==> config.mk <==
export PLATFORM = ihp-sg13g2
export DESIGN_NAME = if_fetch_queue
export DESIGN_NICKNAME = d
export VERILOG_FILES = /design/src/rtl/if_pkg.sv /design/src/rtl/if_fetch_queue_fifo.sv /design/src/rtl/if_fetch_queue.sv
export SDC_FILE = /design/constraint.sdc
export NUM_CORES = 1
export LEC_CHECK = 0
export ABC_CLOCK_PERIOD_IN_PS = 1600
export BUFFER_PORTS_ARGS = -buffer_cell sg13g2_buf_2
export CAP_MARGIN = 5
export CORE_UTILIZATION = 59
export DETAILED_ROUTE_END_ITERATION = 10
export HOLD_SLACK_MARGIN = 0.05
export MAX_ROUTING_LAYER = Metal4
export PLACE_DENSITY = 0.82
export RECOVER_POWER = 100
export SKIP_LAST_GASP = 1
export SLEW_MARGIN = 20
export SYNTH_ARGS = -nofsm -noshare
export SYNTH_HDL_FRONTEND = slang
export SYNTH_SLANG_ARGS = --single-unit
==> constraint.sdc <==
create_clock -name clk -period 1.6 [get_ports clk]
set_input_delay 0.16 -clock clk [delete_from_list [all_inputs] [get_ports clk]]
set_output_delay 0.16 -clock clk [all_outputs]
set_load 0.02 [all_outputs]
==> src/rtl/if_pkg.sv <==
// Shared types and constants for the instruction-fetch queue.
package if_pkg;

  localparam int XLEN_DEFAULT   = 32;
  localparam int QDEPTH_DEFAULT = 4;
  localparam int CNT_W          = $clog2(QDEPTH_DEFAULT) + 1;

  localparam logic [XLEN_DEFAULT-1:0] NOP_INSTR = 32'h0000_0013;

  typedef struct packed {
    logic [XLEN_DEFAULT-1:0] pc;
    logic [XLEN_DEFAULT-1:0] instr;
  } fetch_entry_t;

  function automatic logic [31:0] sat_inc(input logic [31:0] v);
    return (v == 32'hFFFF_FFFF) ? v : v + 32'd1;
  endfunction

endpackage

==> src/rtl/if_fetch_queue_fifo.sv <==
// QDEPTH-entry synchronous FIFO of fetch entries; head is read directly from storage (no bypass).
module fetch_fifo
  import if_pkg::*;
#(
  parameter int QDEPTH = 4
) (
  input  logic                       clk,
  input  logic                       reset,
  input  logic                       flush,
  input  logic                       push,
  input  fetch_entry_t               push_data,
  input  logic                       pop,
  output fetch_entry_t               head,
  output logic [$clog2(QDEPTH):0]    count
);

  localparam int PW = $clog2(QDEPTH);
  localparam int CW = PW + 1;

  logic [PW-1:0] rd_ptr_q, rd_ptr_d;
  logic [PW-1:0] wr_ptr_q, wr_ptr_d;
  logic [CW-1:0] count_q, count_d;
  logic          pop_ok;

  fetch_entry_t entry_q [QDEPTH];
  fetch_entry_t entry_d [QDEPTH];

  assign pop_ok = pop && (count_q != '0);

  always_comb begin
    rd_ptr_d = rd_ptr_q;
    wr_ptr_d = wr_ptr_q;
    count_d  = count_q;
    if (flush) begin
      rd_ptr_d = '0;
      wr_ptr_d = '0;
      count_d  = '0;
    end else begin
      if (push)   wr_ptr_d = wr_ptr_q + PW'(1);
      if (pop_ok) rd_ptr_d = rd_ptr_q + PW'(1);
      case ({push, pop_ok})
        2'b10:   count_d = count_q + CW'(1);
        2'b01:   count_d = count_q - CW'(1);
        default: count_d = count_q;
      endcase
    end
  end

  always_ff @(posedge clk) begin
    if (reset) begin
      rd_ptr_q <= '0;
      wr_ptr_q <= '0;
      count_q  <= '0;
    end else begin
      rd_ptr_q <= rd_ptr_d;
      wr_ptr_q <= wr_ptr_d;
      count_q  <= count_d;
    end
  end

  // Payload storage needs no reset: count gates every read of it.
  generate
    for (genvar gi = 0; gi < QDEPTH; gi++) begin : g_entry
      always_comb begin
        entry_d[gi] = entry_q[gi];
        if (push && !flush && (wr_ptr_q == PW'(gi))) entry_d[gi] = push_data;
      end
      always_ff @(posedge clk) entry_q[gi] <= entry_d[gi];
    end
  endgenerate

  always_ff @(posedge clk) begin
    if (!reset && !flush) assert (!(push && !pop_ok && (count_q == CW'(QDEPTH))));
  end

  assign head  = entry_q[rd_ptr_q];
  assign count = count_q;

endmodule

==> src/rtl/if_fetch_queue.sv <==
// Instruction fetch with prefetch queue, 1-cycle imem, redirect flush.
// Optional FETCH_PERF_EN adds saturating fetch/flush/stall counters.
module if_fetch_queue
  import if_pkg::*;
#(
  parameter int                 XLEN     = XLEN_DEFAULT,
  parameter logic [XLEN-1:0]    RESET_PC = '0,
  parameter int                 QDEPTH   = QDEPTH_DEFAULT,
  parameter int                 IMEM_AW  = 6
) (
  input  logic                 clk,
  input  logic                 reset,
  input  logic                 redirect_valid,
  input  logic [XLEN-1:0]      redirect_pc,
  output logic                 imem_req,
  output logic [IMEM_AW-1:0]   imem_addr,
  input  logic [XLEN-1:0]      imem_rdata,
  input  logic                 id_ready,
  output logic                 if_valid,
  output logic [XLEN-1:0]      if_instr,
  output logic [XLEN-1:0]      if_pc,
  output logic                 if_flush
`ifdef FETCH_PERF_EN
  ,
  output logic [31:0]          perf_fetched,
  output logic [31:0]          perf_flushes,
  output logic [31:0]          perf_stall
`endif
);

  localparam int CW = $clog2(QDEPTH) + 1;

  logic [XLEN-1:0] pc_q, pc_d;
  logic [XLEN-1:0] resp_pc_q, resp_pc_d;
  logic            inflight_q, inflight_d;
  logic [CW-1:0]   count;
  logic [CW:0]     occupancy;
  logic            issue;
  logic            push;
  logic            pop;
  fetch_entry_t    push_data;
  fetch_entry_t    head;
  logic            unused_ok;

  assign unused_ok = &{1'b0, redirect_pc[1:0]};

  // Pending response counts against capacity so the push can never overflow.
  assign occupancy = {1'b0, count} + {{CW{1'b0}}, inflight_q};
  assign issue     = !reset && !redirect_valid && (occupancy < (CW+1)'(QDEPTH));
  assign push      = inflight_q && !redirect_valid;
  assign pop       = if_valid && id_ready && !redirect_valid;
  assign push_data = '{pc: resp_pc_q, instr: imem_rdata};

  always_comb begin
    pc_d       = pc_q;
    resp_pc_d  = resp_pc_q;
    inflight_d = 1'b0;
    if (redirect_valid) begin
      pc_d = {redirect_pc[XLEN-1:2], 2'b00};
    end else if (issue) begin
      inflight_d = 1'b1;
      resp_pc_d  = pc_q;
      pc_d       = pc_q + XLEN'(4);
    end
  end

  always_ff @(posedge clk) begin
    if (reset) begin
      pc_q       <= RESET_PC;
      resp_pc_q  <= '0;
      inflight_q <= 1'b0;
    end else begin
      pc_q       <= pc_d;
      resp_pc_q  <= resp_pc_d;
      inflight_q <= inflight_d;
    end
  end

  fetch_fifo #(.QDEPTH(QDEPTH)) u_fifo (
    .clk       (clk),
    .reset     (reset),
    .flush     (redirect_valid),
    .push      (push),
    .push_data (push_data),
    .pop       (pop),
    .head      (head),
    .count     (count)
  );

  assign imem_req  = issue;
  assign imem_addr = pc_q[IMEM_AW+1:2];
  assign if_valid  = (count != '0);
  assign if_instr  = if_valid ? head.instr : '0;
  assign if_pc     = if_valid ? head.pc    : '0;
  assign if_flush  = redirect_valid;

`ifdef FETCH_PERF_EN
  logic [31:0] perf_fetched_q, perf_fetched_d;
  logic [31:0] perf_flushes_q, perf_flushes_d;
  logic [31:0] perf_stall_q,   perf_stall_d;

  always_comb begin
    perf_fetched_d = push ? sat_inc(perf_fetched_q) : perf_fetched_q;
    perf_flushes_d = redirect_valid ? sat_inc(perf_flushes_q) : perf_flushes_q;
    perf_stall_d   = ((count == CW'(QDEPTH)) && !id_ready) ? sat_inc(perf_stall_q) : perf_stall_q;
  end

  always_ff @(posedge clk) begin
    if (reset) begin
      perf_fetched_q <= '0;
      perf_flushes_q <= '0;
      perf_stall_q   <= '0;
    end else begin
      perf_fetched_q <= perf_fetched_d;
      perf_flushes_q <= perf_flushes_d;
      perf_stall_q   <= perf_stall_d;
    end
  end

  assign perf_fetched = perf_fetched_q;
  assign perf_flushes = perf_flushes_q;
  assign perf_stall   = perf_stall_q;
`endif

endmodule

==> results of run 1 <==
through the flow:
| stage | std cells | hold slack, ns | utilization, % | total power, uW |
|---|---|---|---|---|
| 5_1_grt | 1658 | 0.0505 | 74.6 | 19200 |
| 3_3_place_gp | 1584 | 0.298 | 69.1 | 12500 |
| 3_5_place_dp | 1584 | 0.309 | 69.1 | 12500 |
| 4_1_cts | 1653 | 0.0517 | 74.4 | 18800 |
| 6_report | 1658 | 0.0796 | 74.6 | 18700 |
| 2_1_floorplan | 1419 | 0.270 | - | 12200 |
flip-flops by register name (all words and copies together) (netlist names), named ones only:
name and count:
inflight_q 1, pc_q 30, resp_pc_q 30, u_fifo.count 3, u_fifo.entry_q 248, u_fifo.rd_ptr_q 2
u_fifo.wr_ptr_q 2
cells by family (layout without fill, tap and decap cells):
group | after synthesis | count (layout) | synth area share, %
simple gates | 253 | 253 | 8.39
other cells | 2 | 320 | 0.0542
mux | 315 | 315 | 26.0
compound gates | 95 | 95 | 3.60
xor+xnor | 8 | 8 | 0.434
flops | 318 | 318 | 58.2
buf+inv | 110 | 349 | 3.33
layout make-up:
class	instances	area, um2	share of cell area, %
Clock buffer	49	2030	6.15
Clock inverter	1	7.26	0.0220
Inverter	15	83.5	0.253
Multi-Input combinational cell	671	10300	31.2
Sequential cell	318	15600	47.2
Tie cell	320	2320	7.04
Timing Repair Buffer	284	2680	8.13
per-layer routing:
layer / vias up / wire length [um]
Metal3: 87 / 19900
Metal5: - / 0
Metal1: 5066 / -
Metal4: 0 / 472
Metal2: 4241 / 25700
worst paths after layout:
check                        from               endpoint  slack [ns]  cells after the start
max                          flop               if_pc[3]         0.1                      5
min                imem_rdata[27]  u_fifo.entry_q[1][27]        0.08                      2
max reg2reg            inflight_q  u_fifo.entry_q[3][36]         0.1                      6
min reg2reg  u_fifo.entry_q[3][2]   u_fifo.entry_q[3][2]        0.31                      1
power breakdown:
group          internal [uW]  switching, uW
Combinational            563            446
Clock                   4040           2200
Sequential             11300            179
placed cells by master (no fill, tap or decap), drive strengths merged:
master	count
xnor2	5
tielo	2
nand2b	9
a221oi	9
and3	7
mux4	62
or2	3
nor3	15
dlygate4sd3	22
or3	5
nand4	12
dfrbpq	318
tiehi	318
a21oi	56
nand3	12
a22oi	11
and2	70
or4	1
and4	4
buf	311
nor4	3
mux2	253
nor2	24
nor2b	14
o21ai	10
a21o	9
xor2	3
nand2	74
inv	16
critical path, delay by kind of cell, from the launching register on:
family,cells,cell delay [ns]
flops,1,0.18
mux,1,0.32
buf+inv,3,0.43
simple gates,1,0.11
timing repair:
action / 4_1_cts / 5_1_grt
gates resized for setup: 1 / 11
setup buffers: 0 / 2
hold buffers: 19 / 3
pin swaps: 0 / 2
endpoints found under the setup margin: 20 / 34
endpoints found under the hold margin: 36 / 4
==> metrics.md, run 1 <==
| Metric | Value |
|---|---|
| Status | `finished clean` |
| Antenna-violating nets left | `0` |
| Post-synthesis register bit count | `318` |
| Synth top area cells | `dfrbpq_1 58%, mux2_1 17%, mux4_1 8.8%` |
| Share of cells above drive strength 1 | `13.3%` |
| I/O Buffers | `136` |
| Final wirelength | `46000 um` |
| Clk slew on worst S/H paths | `0.03 ns` |
| Post-route cell area | `33000 um2` |
| CP Cell Sequence | `buf_2 -> buf_4 -> mux4_1 -> and2_1 -> buf_2` |
| Clk_skew | `0.00736 ns` |
| CP max stage delay | `0.32 ns` |
| Tap cells | `0` |
| GR Util Metal3 | `15.3%` |
| Grt ovf | `0` |
| Max Clock Freq | `666 MHz` |
| CTS buffer count | `49` |
| Root buffer cell | `buf_8` |
| H-Tree Depth | `3` |
| Total number of vias | `9394` |
| RePlAce Congestion | `0.663` |
| Startpoint types | `flop` |
| Die H | `248 um` |
| Core ar. | `44200 um2` |
| Final min period | `1.50 ns` |
| Synth top cells by count | `318 x dfrbpq_1, 253 x mux2_1, 74 x nand2_1, 70 x and2_1, 69 x buf_1` |
| Post-Syn Instances | `1101` |
| Crit path capture type | `output port` |
| Rel. slew slack | `83.4%` |
| Tcrit/Tclk final | `93.8%` |
| Maxcap violations | `0` |
| Starting Density | `60.5%` |
| Row cnt | `55` |
| # IOs | `141` |
| Worst vdd ir | `6660 uV` |
| Fillers | `1752` |
| First-pass detailed-route iteration total | `4` |
| Count leader, synth | `dfrbpq_1` |
| Yosys warns | `1` |
| Critical-path top delay cell | `mux4_1` |
| Worst Slack Setup Final | `0.0990 ns` |
| Worst-Skew Late Latency | `0.30 ns` |
| Min-Delay Path Class | `in2reg` |
| GRT Util Overall | `13.6%` |
| First-pass GRT wire length | `72200 um` |
| CTS tree | `done` |
| Post-DP HPWL | `35200 um` |
| Die footprint | `61500 um2` |
| Metal2 global-route usage | `25.0%` |
| Final Hold Fails | `0` |
| Via-to-Cell Ratio | `5.67` |
| Largest net degree at the start of global routing | `9` |
| DP Worst Slack | `0.115 ns` |
| Worst EP required | `1.44 ns` |
| P&R area growth vs syn | `23.2%` |
| Initial antenna violation count | `0` |
| Yosys top cell by area | `dfrbpq_1` |
| Vias in the first global route | `10200` |
| CTS Buffer Depth | `3` |
| Final setup fails | `0` |
| Max-fanout violation count | `0` |
| Cell Pwr Density | `568 nW/um2` |
| DRC violation total after the first TritonRoute iteration | `438` |
| Synthesized area per cell | `24.3 um2` |
| Slew Viols, Final | `0` |
| Setup TNS | `0 ns` |
| Post-synthesis cell type count | `33` |
| Wirelength per Cell | `27.8 um` |
| Synth top area share | `58.2%` |
| Metal4 Use GR | `0%` |
| Clock sink total | `318` |
| Seq/Total Area, Yosys | `58.2%` |
| Worst-margin pin slew | `0.415 ns` |
| Diode count | `0` |
| Die width | `248 um` |
| Crit-path most repeated cell | `buf_2` |
| # nets final | `1727` |
| Post-DP Area | `30600 um2` |
| Final routed DRC violation total | `0` |
| Worst Path Max Fanout | `6` |
| Predominant post-synthesis flop cell | `dfrbpq_1` |
| Top Usage Layer GRT | `Metal2` |
| Pleak | `0.932 uW` |
| Synthesized area | `26800 um2` |
| CP arrival | `1.34 ns` |
| Critical path class | `reg2out` |
Note: power is estimated with default switching activity, not from simulation.
==> inputs of run 2 (changes only) <==
- ABC_CLOCK_PERIOD_IN_PS: 1600 -> 1400
- clock period: 1.6 -> 1.4 ns (I/O delays scaled with it)
==> run 2 against run 1 <==
Compared with the run above: utilization increased by 2.7 points; first-iteration DRC count increased by 17%; largest power group unchanged; via count increased by 4.5%; critical path depth increased by 6; largest cell class unchanged; highest routed layer unchanged; critical endpoint is now pc_q[14].
==> metrics.md, run 2 (synthesis gave the netlist of run 1 again) <==
| Metric | Value |
|---|---|
| Pleak | `0.906 uW (-2.7%)` |
| CTS buffer count | `49 (unchanged)` |
| Vias in the first global route | `10500 (+2.8%)` |
| Initial antenna violation count | `0 (unchanged)` |
| Core ar. | `44200 um2 (unchanged)` |
| Min-Delay Path Class | `in2reg` |
| Grt ovf | `0 (unchanged)` |
| Clock sink total | `318 (unchanged)` |
| Clk slew on worst S/H paths | `0.03 ns (about the same)` |
| Worst vdd ir | `14100 uV (+110%)` |
| Largest net degree at the start of global routing | `9 (unchanged)` |
| Root buffer cell | `buf_8` |
| CTS Buffer Depth | `3 (unchanged)` |
| GRT Util Overall | `14.2% (+0.67 points)` |
| Via-to-Cell Ratio | `5.77 (+1.9%)` |
| # nets final | `1769 (+2.4%)` |
| Antenna-violating nets left | `0 (unchanged)` |
| First-pass GRT wire length | `75000 um (+4.0%)` |
| I/O Buffers | `136 (unchanged)` |
| Power consumption | `21600 uW (+15%)` |
| Clk pwr share | `33.0% (-0.3 points)` |
| Largest Register | `u_fifo.entry_q` |
| Wirelength per Cell | `29.1 um (+4.9%)` |
| Post-route cell area | `34200 um2 (+3.6%)` |
| Max Clock Freq | `728 MHz` |
| Clk_skew | `0.00591 ns (-0.00146 ns)` |
| Commonest non-fill, non-tap cell in the layout | `tiehi` |
| Top Registers | `u_fifo.entry_q x248, pc_q x30, resp_pc_q x30` |
| Share of cells above drive strength 1 | `15.1% (+1.8 points)` |
| Power share of the combinational group | `6.0% (+0.6 points)` |
| Sw frac | `15.2% (+0.13 points)` |
| Critical path class | `reg2reg` |
| Tap cells | `0 (unchanged)` |
| Max reg flops | `248 (unchanged)` |
| Commonest non-fill, non-tap cells in the layout | `318 x tiehi, 312 x dfrbpq_1, 253 x mux2_1` |
| Die width | `248 um (unchanged)` |
| Max-fanout violation count | `0 (unchanged)` |
| Fillers | `1609 (-8.2%)` |
| Cell Pwr Density | `631 nW/um2 (+11%)` |
| Multi-input gate area | `10300 um2 (+0.30%)` |
| Worst EP required | `1.57 ns (+0.13 ns)` |
| # IOs | `141 (unchanged)` |
| Final routed DRC violation total | `0 (unchanged)` |
| Row cnt | `55 (unchanged)` |
| CTS tree | `done` |
| CP arrival | `1.55 ns (+0.21 ns)` |
| Internal power | `18300 uW (+15%)` |
| Startpoint types | `flop` |
| First-pass detailed-route iteration total | `6 (+2)` |
| P&R area growth vs syn | `27.6%` |
| Maxcap violations | `0 (unchanged)` |
| Worst-Skew Late Latency | `0.31 ns (about the same)` |
| RePlAce Congestion | `0.657 (-0.98%)` |
| DRC violation total after the first TritonRoute iteration | `512 (+17%)` |
| Worst Path Max Fanout | `6 (unchanged)` |
| Post-DP HPWL | `35800 um (+1.8%)` |
| Die H | `248 um (unchanged)` |
| Total number of vias | `9813 (+4.5%)` |
| Starting Density | `60.5% (unchanged)` |
| Die footprint | `61500 um2 (unchanged)` |
| RSZ-0062 raised after global routing | `yes` |
| Switching pwr | `3280 uW (+16%)` |
| Rel. slew slack | `87.9% (+4.5 points)` |
| Worst-margin pin slew | `0.303 ns (-0.112 ns)` |
| Final setup fails | `0 (unchanged)` |
| H-Tree Depth | `3 (unchanged)` |
| Final wirelength | `49500 um (+7.5%)` |
| Diode count | `0 (unchanged)` |
| Sequential share of power | `61.0% (-0.3 points)` |
| Final min period | `1.37 ns` |
| Status | `finished clean` |
| Crit path capture type | `flop` |
| Sequential cell area | `15600 um2 (about the same)` |
| Post-DP Area | `30800 um2 (+0.90%)` |
| Tcrit/Tclk final | `98.2%` |
| Slew Viols, Final | `0 (unchanged)` |
| Final Hold Fails | `0 (unchanged)` |
## run 2: per-stage QoR
step / setup WS, ns / instances / hold WS (ns) / TNS (ns) / utilization (%)
3_5_place_dp: 0.0593 / 1597 / 0.305 / 0 / 69.8
6_report: 0.0257 / 1700 / 0.0665 / 0 / 77.3
5_1_grt: -0.0498 / 1700 / 0.0519 / -0.458 / 77.3
3_3_place_gp: 0.0885 / 1597 / 0.304 / 0 / 69.8
2_1_floorplan: 0.155 / 1419 / 0.250 / 0 / -
4_1_cts: -0.0195 / 1692 / 0.0509 / -0.0819 / 76.8
## run 2: worst max-delay path: stages, from the launching register on
cell and delay, ns:
dfrbpq_2 0.20, nand3_1 0.06, buf_4 0.10, buf_1 0.07, buf_1 0.07, buf_1 0.09
nand4_1 0.11, buf_4 0.11, buf_1 0.12, nor2_2 0.13, a221oi_1 0.10, nor3_1 0.09
## run 2: metal layers
| layer | GRT usage, % | wire length (um) | vias to the layer above |
|---|---|---|---|
| Metal4 | 0 | 1110 | 0 |
| Metal3 | 15.7 | 20700 | 184 |
| Metal2 | 26.6 | 27700 | 4481 |
| Metal1 | - | - | 5148 |
| Metal5 | - | 0 | - |
## run 2: final timing paths
check                        startpoint               endpoint  slack, ns  depth (start not counted)
setup / recovery             inflight_q               pc_q[14]       0.03                         11
hold / removal           imem_rdata[20]  u_fifo.entry_q[3][20]       0.07                          2
setup reg to reg             inflight_q               pc_q[14]       0.03                         11
hold reg to reg   u_fifo.entry_q[2][30]  u_fifo.entry_q[2][30]       0.32                          1
## run 2: final cells by class
class / instances / area share, %
Clock buffer: 49 / 5.93
Clock inverter: 1 / 0.0212
Inverter: 15 / 0.244
Multi-Input combinational cell: 671 / 30.2
Sequential cell: 318 / 45.6
Tie cell: 320 / 6.80
Timing Repair Buffer: 326 / 11.2
## run 2: repair_timing
item,4_1_cts,5_1_grt
resized for setup,55,29
setup buffers,10,11
cloned,0,0
hold buffers,35,0
endpoints found under the hold margin,112,0
setup endpoints to repair,64,79
pin swaps,5,11
## run 2: power by group through the flow
stage               Clock [uW]  Combinational [uW]  Sequential [uW]
floorplan                    0                 831            13200
global placement             0                1090            13200
detailed placement           0                1120            13200
CTS                       7190                1250            13100
global route              7500                1400            13200
finish                    7130                1290            13100
